<file path="src/rtl/serial_alu_defs.sv">
// Shared definitions for the bit-serial ALU datapath.
// State encodings and the default operand width.
package serial_alu_defs;

    localparam int DEF_WIDTH = 8;

    typedef enum logic [1:0] {
        ST_IDLE = 2'd0,
        ST_RUN  = 2'd1,
        ST_DONE = 2'd2
    } state_t;

endpackage

</file>
<file path="src/rtl/full_adder.sv">
// One-bit full adder used as the serial bit step.
// Purely combinational.
module full_adder (
    input  logic a,
    input  logic b,
    input  logic cin,
    output logic s,
    output logic cout
);

    assign s    = a ^ b ^ cin;
    assign cout = (a & b) | (cin & (a ^ b));

endmodule

</file>
<file path="src/rtl/serial_addsub.sv">
// Bit-serial signed adder/subtractor, LSB first, one bit per clock.
// Reports the MSB carry pair and signed overflow for the flag logic.
module serial_addsub
    import serial_alu_defs::*;
#(
    parameter int WIDTH = DEF_WIDTH
) (
    input  logic             clk,
    input  logic             reset,
    input  logic             start,
    input  logic             sub,
    input  logic [WIDTH-1:0] a,
    input  logic [WIDTH-1:0] b,
    output logic             busy,
    output logic             done,
    output logic [WIDTH-1:0] sum,
    output logic             msb_cin,
    output logic             cout,
    output logic             v
);

    localparam int CW = $clog2(WIDTH);
    localparam logic [CW-1:0] LAST = CW'(WIDTH - 1);

    state_t           state;
    state_t           state_nx;
    logic [WIDTH-1:0] ar;
    logic [WIDTH-1:0] br;
    logic             carry;
    logic [CW-1:0]    cnt;
    logic             fa_s;
    logic             fa_co;
    logic             accept;
    logic             last;

    assign busy   = (state == ST_RUN);
    assign done   = (state == ST_DONE);
    assign accept = start && !busy;
    assign last   = (cnt == LAST);
    assign v      = msb_cin ^ cout;

    full_adder u_fa (
        .a    (ar[0]),
        .b    (br[0]),
        .cin  (carry),
        .s    (fa_s),
        .cout (fa_co)
    );

    always_ff @(posedge clk or posedge reset) begin
        if (reset) begin
            state <= ST_IDLE;
        end else begin
            state <= state_nx;
        end
    end

    always_comb begin
        state_nx = state;
        unique case (state)
            ST_IDLE: if (start) state_nx = ST_RUN;
            ST_RUN:  if (last) state_nx = ST_DONE;
            ST_DONE: state_nx = start ? ST_RUN : ST_IDLE;
            default: state_nx = ST_IDLE;
        endcase
    end

    // Explicit wrap keeps non-power-of-2 widths from overrunning cnt.
    always_ff @(posedge clk or posedge reset) begin
        if (reset) begin
            ar      <= '0;
            br      <= '0;
            carry   <= 1'b0;
            cnt     <= '0;
            sum     <= '0;
            msb_cin <= 1'b0;
            cout    <= 1'b0;
        end else if (accept) begin
            ar    <= a;
            br    <= sub ? ~b : b;
            carry <= sub;
            cnt   <= '0;
        end else if (busy) begin
            ar    <= ar >> 1;
            br    <= br >> 1;
            sum   <= {fa_s, sum[WIDTH-1:1]};
            carry <= fa_co;
            if (last) begin
                cnt     <= '0;
                msb_cin <= carry;
                cout    <= fa_co;
            end else begin
                cnt <= cnt + 1'b1;
            end
        end
    end

endmodule

</file>
<file path="config.mk">
export PLATFORM = ihp-sg13g2
export DESIGN_NAME = serial_addsub
export DESIGN_NICKNAME = d
export VERILOG_FILES = /design/src/rtl/serial_alu_defs.sv /design/src/rtl/full_adder.sv /design/src/rtl/serial_addsub.sv
export SDC_FILE = /design/constraint.sdc
export NUM_CORES = 1
export LEC_CHECK = 0
export BUFFER_PORTS_ARGS = -buffer_cell sg13g2_buf_2
export CAP_MARGIN = 0
export CORE_MARGIN = 20
export CORE_UTILIZATION = 47
export DETAILED_ROUTE_END_ITERATION = 10
export GPL_TIMING_DRIVEN = 0
export PLACE_DENSITY = 0.78
export SLEW_MARGIN = 20
export SYNTH_ARGS = -nofsm -noshare
export SYNTH_HDL_FRONTEND = slang
export SYNTH_SLANG_ARGS = --single-unit
</file>
<file path="constraint.sdc">
create_clock -name clk -period 1.65 [get_ports clk]
set_input_delay 0.2475 -clock clk [delete_from_list [all_inputs] [get_ports clk]]
set_output_delay 0.2475 -clock clk [all_outputs]
set_load 0.02 [all_outputs]
</file>
== Yosys cells after proc, flatten, opt, wreduce, memory -nomap -nowiden ==
Index checks and enable logic that the tools add are counted.

* Reductions and logical operators: 7
* Bitwise gates (word level): 8
* Multiplexer cells: 14
* $add $sub $neg: 1
* Equality and inequality tests: 5

{| class="wikitable"
|+ Operators with widths
! kind !! count
|-
| $mux W8 || 5
|-
| $mux W3 || 3
|-
| $not A8 Y8 || 1
|-
| $pmux W2 S3 || 1
|-
| $mux W2 || 2
|-
| $reduce_and A2 Y1 || 2
|-
| $add A3 B1 Y3 const B || 1
|-
| $eq A3 B3 Y1 const B || 1
|-
| $mux W1 || 3
|-
| $reduce_and A3 Y1 || 1
|-
| $xor A1 B1 Y1 || 3
|-
| $and A1 B1 Y1 || 2
|-
| $eq A2 B1 Y1 const B || 1
|-
| $eq A2 B2 Y1 const B || 1
|-
| $logic_not A2 Y1 || 1
|-
| $ne A2 B1 Y1 const B || 1
|-
| $ne A2 B2 Y1 const B || 1
|-
| $reduce_bool A2 Y1 || 1
|-
| $logic_and A1 B1 Y1 || 1
|-
| $logic_not A1 Y1 || 1
|-
| $not A1 Y1 || 1
|-
| $or A1 B1 Y1 || 1
|}

* Flip-flop bits (word level): 32
* Output and inout port bits: 13
* Input bits: 20
* Logic and storage cells: 43

== Depth between registers and ports, before layout ==
Gate-level depths: netlist of the first run.

* Depth in word-level cells: 5
* Mapped depth: 6
* Gate-level depth less buffers: 4

== By module ==
Synthesis of the first run repeated with hierarchy kept, for this count alone.

* Cells, all modules: 142
* Area total of the unflattened synthesis: 2,796.0 um2

{| class="wikitable"
|+ Modules (own cells, without submodules)
! module !! sequential area each (um2) !! times used !! cells an instance !! area each (um2)
|-
| serial_addsub || 1,567.6 || 1 || 137 || 2,743.4
|-
| full_adder || 0.0 || 1 || 5 || 52.6
|}

== Worst setup path after synthesis of the first run ==
No wires, ideal clock.

* Path type: register to register
* Start: register state[1]
* End: register cout
* Path slack: 0.850 ns
* Period minus slack after synthesis: 0.800 ns
* Stages on the path, launching flop included: 6
* Arrival time: 0.681 ns
* Required time: 1.531 ns
* Library setup time: 0.119 ns
* Path buffers: 1
* Path through: dfrbpq_1 > nand2b_2 > buf_8 > inv_8 > nand3_1 > mux2_1

* Cells in the longest elaborated chain, start to end: 5

{| class="wikitable"
|+ RTL lines
! what !! line !! text
|-
| start, declared || serial_addsub.sv:25 || <nowiki>state_t state;</nowiki>
|-
| start signal, assigned || serial_addsub.sv:54 || <nowiki>state <= state_nx;</nowiki>
|-
| $eq A2 B1 Y1 (*) || serial_addsub.sv:36 || <nowiki>assign busy = (state == ST_RUN);</nowiki>
|-
| $logic_not A1 Y1 || serial_addsub.sv:38 || <nowiki>assign accept = start && !busy;</nowiki>
|-
| $logic_and A1 B1 Y1 || serial_addsub.sv:38 ||
|-
| $not A1 Y1 (no line) || n/a ||
|-
| $reduce_and A3 Y1 (no line) (*) || n/a ||
|-
| end signal, assigned || serial_addsub.sv:91 || <nowiki>cout <= fa_co;</nowiki>
|-
| end, declared || serial_addsub.sv:18 || <nowiki>output logic cout,</nowiki>
|}

Mark *: on every way between the ends. The rest lies on a longest branch, timed or not.
A chain may end at the register's enable or synchronous reset.

== Worst setup path after layout of the first run ==
* Start: register state[1]
* End: output port busy

* Cells in the longest elaborated chain, start to end: 1

{| class="wikitable"
|+ RTL lines
! what !! line !! text
|-
| $eq A2 B1 Y1 || serial_addsub.sv:36 ||
|-
| end, declared || serial_addsub.sv:14 || <nowiki>output logic busy,</nowiki>
|}

Every way passes these cells.

==> results of run 1 <==
cells in the mapped netlist (all sizes together):
master  instances
mux2           21
nor2b           1
buf             8
nor3            1
nand2          10
nand3           3
nor2           11
xor2            3
and2            8
inv             5
xnor2           8
o21ai          10
nand2b          1
a21oi          19
dfrbpq         32
flip-flops by register name, indices dropped and copies added (netlist names):
signal / count
ar: 8
br: 8
sum: 8
cnt: 3
state: 2
carry: 1
cout: 1
msb_cin: 1
layout make-up:
class	count	area (um2)	area share (%)
flip-flops and latches	32	1570	47.7
multi-input cells	96	1090	33.1
repair buffers	44	374	11.4
clock buffers	9	131	3.97
plain buffers	8	87.1	2.65
inverters	5	39.9	1.21
per-stage QoR:
| step | util [%] | instance area [um2] |
|---|---|---|
| after detailed placement | 57.6 | 3160 |
| after global routing | 60.0 | 3290 |
| after floorplan | - | 2780 |
| after CTS | 60.0 | 3290 |
| final | 60.0 | 3290 |
| after global placement | 55.7 | 3060 |
layout by cell type, fill, tap and decap left out, drive strengths merged:
master	instances
a21oi	19
and2	8
buf	61
dfrbpq	32
inv	5
mux2	21
nand2	10
nand2b	1
nand3	3
nor2	11
nor2b	1
nor3	1
o21ai	10
xnor2	8
xor2	3
power groups by stage:
stage                     clock (mW)  combinational, mW  sequential [mW]
after detailed placement           0              0.863             1.68
after global placement             0              0.810             1.66
after floorplan                    0              0.560             1.70
after global routing           0.405              0.930             1.70
final                          0.372              0.853             1.66
after CTS                      0.378              0.865             1.67
cells by family after synthesis:
logic type / count (synthesis) / share of synthesized area, %
xor+xnor: 11 / 5.74
compound gates: 29 / 9.45
flops: 32 / 56.3
mux: 21 / 13.7
buf+inv: 13 / 4.56
simple gates: 35 / 10.2
critical path, stage by stage, from the launching register on:
cell and delay (ps):
dfrbpq_1 190, nand2b_2 120, buf_8 100, inv_8 20, buf_1 170, buf_2 140
buf_2 110
worst paths after layout:
path	start	to	slack, ps	cells after the start
max reg2reg	state[1]	cnt[2]	440	8
max in group asynchronous	reset	state[0]	960	4
min reg2reg	cnt[1]	cnt[1]	290	1
min in group asynchronous	reset	sum[5]	390	3
min	a[7]	ar[7]	220	3
max	state[1]	busy	330	6
metal layers:
metal	routed length, um	vias to the layer above	part of all wire (%)	track usage, %
Metal1	-	604	-	-
Metal2	2590	511	53	13.6
Metal4	81	0	1.7	0
Metal5	0	-	0	0
Metal3	2170	14	45	7.99
==> reports/metrics.yaml, run 1 <==
ant_nets: 0
synth_largest_area_cell: "dfrbpq_1"
synth_top_area_share_pct: 56.3
yosysWarnings: 1
drive_gt1_share_pct: 25.3
num_io_pins: 33
die_x_um: 117
maxSlewHeadroom_pct: 89.9
syn2layout_area_growth_pct: 18.1
tritoncts: "done"
path_clk_slew_ps: 40
dp_hpwl_um: 3850
drv_fanout: 0
cts_setup_buffers: 0
ir_drop_mv: 5.59
grt_pass1_wl_um: 7680
preCtsSetupSlack_ps: 461
synth_area_leaders: "dfrbpq_1 (56%), mux2_1 (14%), a21oi_1 (6.2%)"
root_buffer: "buf_4"
max_cap_violations: 0
end_kind: "output pin"
p_sw_share_pct: 24.5
fin_worst_skew_ps: 3.58
wire_per_inst_um: 24.9
worst_pin_slew_ps: 252
vias_per_cell: 5.82
fin_ws_ps: 330
cts_max_level: 3
hp-class: "in -> reg"
required_ps: 1400
clkPwrFrac_pct: 12.9
seqPwrFrac_pct: 57.6
drtIter0Drc: 53
outcome: "complete, no violations"
rsz0062_at_grt: "no"
comb_power_share_pct: 29.6
gp_congestion: 0.497
fillers: 287
synth_area_um2: 2780
dp.cells: 185
min_period_ps: 1320
drc: 0
hold_viol_final: 0
p_int_mw: 2.18
path_class: "reg -> out"
fmax_ghz: 0.758
finalNonFillerCells: 194
cts_resized: 0
yosysSeqAreaShare_pct: 56.3
cts_hold_buffers: 0
power.density_nw_per_um2: 878
num_tap_cells: 0
clkLatencyLatePin_ps: 220
gr-total-overflow: 0
routed_wl_um: 4840
cts_buffer_depth: 2
tns_ps: 0
grt_max_degree: 9
antenna_cells: 0
maxSlewViolCount: 0
fin_hold_ws_ps: 220
ys_ff_latch: 32
fin_crit_sh_pct: 80.0
numCtsBuffers: 9
fin_nets: 216
finalPower_mw: 2.89
core_area_um2: 5480
syn_inst: 141
dr.pass1.iters: 4
setup_viol: 0
clock_sinks: 32
start_kind: "flop"
grtUsageTotal_pct: 5.23
die_y_um: 117
worst-path-max-fanout: 8
antenna_found_initial: 0
grt_pass1_vias: 1240
synth.distinct_cells: 17
leakage_nw: 158
vias: 1129
port_buffers: 30
start_util_pct: 50.8
syn_area_per_cell_um2: 19.7
syn_nets: 161
rows: 19
p_switching_mw: 0.708
dieArea_um2: 13700
cp_data_arrival_time_ps: 1070
Power figures use the tool's default switching activity.
==> run 2, diff against run 1 <==
--- a/config.mk
+++ b/config.mk
@@ -11,7 +11,7 @@
 export CORE_UTILIZATION = 47
 export DETAILED_ROUTE_END_ITERATION = 10
 export GPL_TIMING_DRIVEN = 0
-export PLACE_DENSITY = 0.78
+export PLACE_DENSITY = 0.81
 export SLEW_MARGIN = 20
 export SYNTH_ARGS = -nofsm -noshare
 export SYNTH_HDL_FRONTEND = slang
==> constraint.sdc (replaced) <==
create_clock -name clk -period 1.1 [get_ports clk]
set_input_delay 0.165 -clock clk [delete_from_list [all_inputs] [get_ports clk]]
set_output_delay 0.165 -clock clk [all_outputs]
set_load 0.02 [all_outputs]
==> run 2 against run 1 <==
  * Die area did not move
  * Hold slack worse by 95 ps
  * Power grew 54%
  * Critical path depth did not move
  * Register-to-register slack worse by 350 ps
  * Clock skew is 0.94 ps lower
  * Clock-buffer cell count unchanged
  * Largest cell class unchanged
  * Largest power group unchanged
==> reports/metrics.yaml, run 2 (synthesis gave the netlist of run 1 again) <==
outcome: "complete, no violations"
core_area_um2: 5480
wire_per_inst_um: 25.3
preCtsSetupSlack_ps: -92.7
wirelength_metal2_um: 2810
grt_pass1_vias: 1216
worst-path-max-fanout: 8
antenna_found_initial: 0
p_switching_mw: 1.09
gr-total-overflow: 0
seqPwrFrac_pct: 56.3
leakage_nw: 156
routed_wl_um: 4910
num_tap_cells: 0
gp_congestion: 0.490
port_buffers: 30
vias_per_cell: 5.86
rows: 19
cts_buffer_depth: 2
power.density_nw_per_um2: 1330
p_sw_share_pct: 24.6
worstHoldEndpoint: "ar[7]"
end_kind: "output pin"
num_io_pins: 33
worst_pin_slew_ps: 253
start_util_pct: 50.8
path_clk_slew_ps: 40
max_cap_violations: 0
tritoncts: "done"
path_class: "reg -> out"
final_common_cell: "buf_2"
drive_gt1_share_pct: 26.3
cts_hold_buffers: 0
dr.pass1.iters: 4
grtUsageTotal_pct: 5.14
fin_worst_skew_ps: 2.64
dp_hpwl_um: 3810
wl_metal4_um: 78
comb_power_share_pct: 31.3
setup_viol: 0
fin_nets: 216
worst-r2r-setup-slack_ps: 90
fmax_ghz: 0.976
cts_max_level: 3
final_cell_mix: "buf_2 (36), dfrbpq_1 (32), mux2_1 (21), a21oi_1 (19), buf_1 (12)"
die_x_um: 117
fin_ws_ps: 75.3
antenna_cells: 0
rr_endpoint: "cnt[2]"
drtIter0Drc: 68
ant_nets: 0
finalNonFillerCells: 194
cp_data_arrival_time_ps: 860
hp-class: "in -> reg"
fin_crit_sh_pct: 93.2
numCtsBuffers: 9
drv_fanout: 0
p_int_mw: 3.35
required_ps: 940
top_layer: "Metal4"
r2r.worst_path.cells: 8
clock_sinks: 32
fillers: 283
dp.cells: 185
die_y_um: 117
wl_metal3_um: 2020
grt_pass1_wl_um: 7710
fin_util_pct: 60.8
min_period_ps: 1020
tns_ps: 0
design_area_um2: 3330
ir_drop_mv: 18.8
root_buffer: "buf_4"
placed_cell_area_um2: 3160
clkLatencyLatePin_ps: 210
r2r-start: "state[1]"
syn2layout_area_growth_pct: 19.8
grt_max_degree: 9
maxSlewHeadroom_pct: 89.9
maxSlewViolCount: 0
hold_path_startpoint: "a[7]"
drc: 0
clkPwrFrac_pct: 12.4
rsz0062_at_grt: "no"
hold_depth: 3
vias: 1137
hold_viol_final: 0
reg_top3: "ar (8), br (8), sum (8)"
dieArea_um2: 13700
start_kind: "flop"
[run 2: cell types whose count changed in the layout (fill, tap and decap cells not counted)]
cell,delta
buf_2,-1
buf_1,-2
buf_8,+3
[run 2: worst max path at each step]
stage	endpoint	startpoint	slack [ps]
2_1_floorplan	ar[0]	reset	170
3_3_place_gp	carry	reset	-60
3_5_place_dp	cnt[2]	state[1]	-90
4_1_cts	busy	state[1]	20
5_1_grt	busy	state[1]	20
6_report	busy	state[1]	80
[run 2: per-layer routing]
metal	track usage, %	vias to the layer above
Metal5	0	-
Metal4	0	0
Metal3	7.53	14
Metal2	13.8	514
Metal1	-	609
[run 2: area by class of cell]
class	instances	area, um2	share of cell area (%)
buffer	8	102	3.05
clock buffer	9	131	3.92
sequential	32	1570	47.0
timing repair buffer	44	406	12.2
inverter	5	39.9	1.20
multi-input combinational	96	1090	32.6
[run 2: power by group through the flow]
stage / sequential (mW) / clock, mW / combinational, mW
6_report: 2.50 / 0.552 / 1.39
5_1_grt: 2.54 / 0.599 / 1.50
4_1_cts: 2.50 / 0.565 / 1.38
3_5_place_dp: 2.51 / 0 / 1.31
3_3_place_gp: 2.49 / 0 / 1.22
2_1_floorplan: 2.56 / 0 / 0.839
[run 2: worst max-delay path: stages (launching register included)]
cell and delay (ps):
dfrbpq_1 190, nand2b_2 120, buf_8 100, inv_8 30, buf_8 80, buf_8 70, buf_8 70
[run 2: metrics by stage]
stage / hold WS, ps / power [mW]
after CTS: 116 / 4.45
after floorplan: 258 / 3.40
after global routing: 125 / 4.63
after global placement: 269 / 3.71
after detailed placement: 280 / 3.82
final: 124 / 4.44
[run 2: repair_timing]
item	CTS	global route
setup buffers	0	0
resized for setup	5	1
endpoints found under the setup margin	12	2
==> run 3, diff against run 2 <==
--- a/config.mk
+++ b/config.mk
@@ -7,11 +7,13 @@
 export LEC_CHECK = 0
 export BUFFER_PORTS_ARGS = -buffer_cell sg13g2_buf_2
 export CAP_MARGIN = 0
+export CELL_PAD_IN_SITES_DETAIL_PLACEMENT = 0
+export CELL_PAD_IN_SITES_GLOBAL_PLACEMENT = 2
 export CORE_MARGIN = 20
-export CORE_UTILIZATION = 47
+export CORE_UTILIZATION = 34
 export DETAILED_ROUTE_END_ITERATION = 10
 export GPL_TIMING_DRIVEN = 0
-export PLACE_DENSITY = 0.81
+export PLACE_DENSITY = 0.84
 export SLEW_MARGIN = 20
 export SYNTH_ARGS = -nofsm -noshare
 export SYNTH_HDL_FRONTEND = slang
==> run 3 against run 2 <==
  * Clock power rose by 2%
  * Hold slack hardly changed
  * Combinational power hardly changed
  * Sequential share of layout area down 0.073 points
  * Highest routed layer unchanged
==> reports/metrics.yaml, run 3 (synthesis gave the netlist of run 1 again) <==
r2r-start: "state[1]"
path_class: "reg -> out"
syn2layout_area_growth_pct: 20.1
reg_top3: "ar (8), br (8), sum (8)"
p_sw_share_pct: 24.7
vias: 1118
gp_congestion: 0.521
fin_crit_sh_pct: 93.3
hp-class: "in -> reg"
path_clk_slew_ps: 40
fin_nets: 216
wire_per_inst_um: 26.5
ir_drop_mv: 8.34
worst-path-max-fanout: 8
maxSlewHeadroom_pct: 90.6
final_common_cell: "buf_2"
fin_worst_skew_ps: 4.14
tns_ps: 0
routed_wl_um: 5150
numCtsBuffers: 9
min_period_ps: 1030
dp_hpwl_um: 3980
start_kind: "flop"
vias_per_cell: 5.76
tritoncts: "done"
p_switching_mw: 1.10
core_area_um2: 7850
required_ps: 940
grt_max_degree: 9
finalPower_mw: 4.46
leakage_nw: 295
p_int_mw: 3.36
hold_viol_final: 0
outcome: "complete, no violations"
num_io_pins: 33
startpoint: "state[1]"
grtUsageTotal_pct: 4.43
clkLatencyLatePin_ps: 220
setup_viol: 0
max_cap_violations: 0
clock_sinks: 32
clkPwrFrac_pct: 12.6
comb_power_share_pct: 31.6
grt_pass1_wl_um: 8060
cts_hold_buffers: 0
port_buffers: 30
root_buffer: "buf_4"
ant_nets: 0
drc: 0
gr-total-overflow: 0
die_y_um: 130
hold_depth: 3
hold_path_startpoint: "a[7]"
cts_max_level: 3
power.density_nw_per_um2: 1340
drtIter0Drc: 53
antenna_found_initial: 0
dieArea_um2: 17000
rows: 23
die_x_um: 130
cts_buffer_depth: 2
fin_util_pct: 42.6
dr.pass1.iters: 4
end_kind: "output pin"
start_util_pct: 35.5
drive_gt1_share_pct: 27.3
r2r.worst_path.cells: 8
worst_pin_slew_ps: 237
drv_fanout: 0
final_cell_mix: "buf_2 (36), dfrbpq_1 (31), mux2_1 (21), a21oi_1 (19)"
cp_data_arrival_time_ps: 860
rsz0062_at_grt: "no"
antenna_cells: 0
worst-r2r-setup-slack_ps: 120
grt_pass1_vias: 1211
fmax_ghz: 0.974
seqPwrFrac_pct: 55.9
num_tap_cells: 0
maxSlewViolCount: 0
==> run 3: changes by cell type in the layout (fill, tap and decap cells not counted) <==
| cell | previous run | this run |
|---|---|---|
| dfrbpq_1 | 32 | 31 |
| dfrbpq_2 | 0 | 1 |
| buf_4 | 9 | 10 |
| buf_1 | 12 | 11 |
==> run 3: critical path: stages, from the launching register on <==
cell	delay, ps
dfrbpq_2	200
nand2b_2	110
buf_8	100
inv_8	30
buf_8	70
buf_8	70
buf_8	70
==> run 3: area by class of cell <==
type                            count  area [um2]
Buffer                              8         102
Clock buffer                        9         131
Fill cell                         510        4500
Inverter                            5        39.9
Multi-Input combinational cell     96        1090
Sequential cell                    32        1570
Timing Repair Buffer               44         414
==> run 3: final timing paths <==
path	endpoint
max in group asynchronous	sum[3]
min in group asynchronous	sum[4]
max	busy
min reg2reg	ar[5]
max reg2reg	cnt[2]
min	ar[7]
==> run 3: per-layer routing <==
metal,vias up,track usage (%),wire length (um)
Metal1,615,-,-
Metal3,18,7.52,2380
Metal5,-,0,0
Metal4,0,0.138,79
Metal2,485,10.4,2680
==> run 3: power groups by stage <==
stage,clock (mW),sequential [mW],combinational [mW]
5_1_grt,0.622,2.54,1.52
4_1_cts,0.581,2.50,1.39
3_5_place_dp,0,2.51,1.32
3_3_place_gp,0,2.50,1.23
2_1_floorplan,0,2.56,0.839
6_report,0.561,2.50,1.41
==> run 3: stage by stage <==
stage / setup slack (ps) / area, um2 / cells / hold WS (ps)
2_1_floorplan: 173 / 2780 / 141 / 258
4_1_cts: 9.32 / 3330 / 194 / 109
5_1_grt: 11.4 / 3340 / 194 / 102
3_5_place_dp: -120 / 3160 / 185 / 275
3_3_place_gp: -71.7 / 3060 / 171 / 269
6_report: 73.5 / 3340 / 194 / 124
==> run 3: timing repair <==
action,in CTS,in global routing
setup buffers,0,0
hold endpoints to repair,0,0
endpoints found under the setup margin,13,4
gates resized for setup,6,3
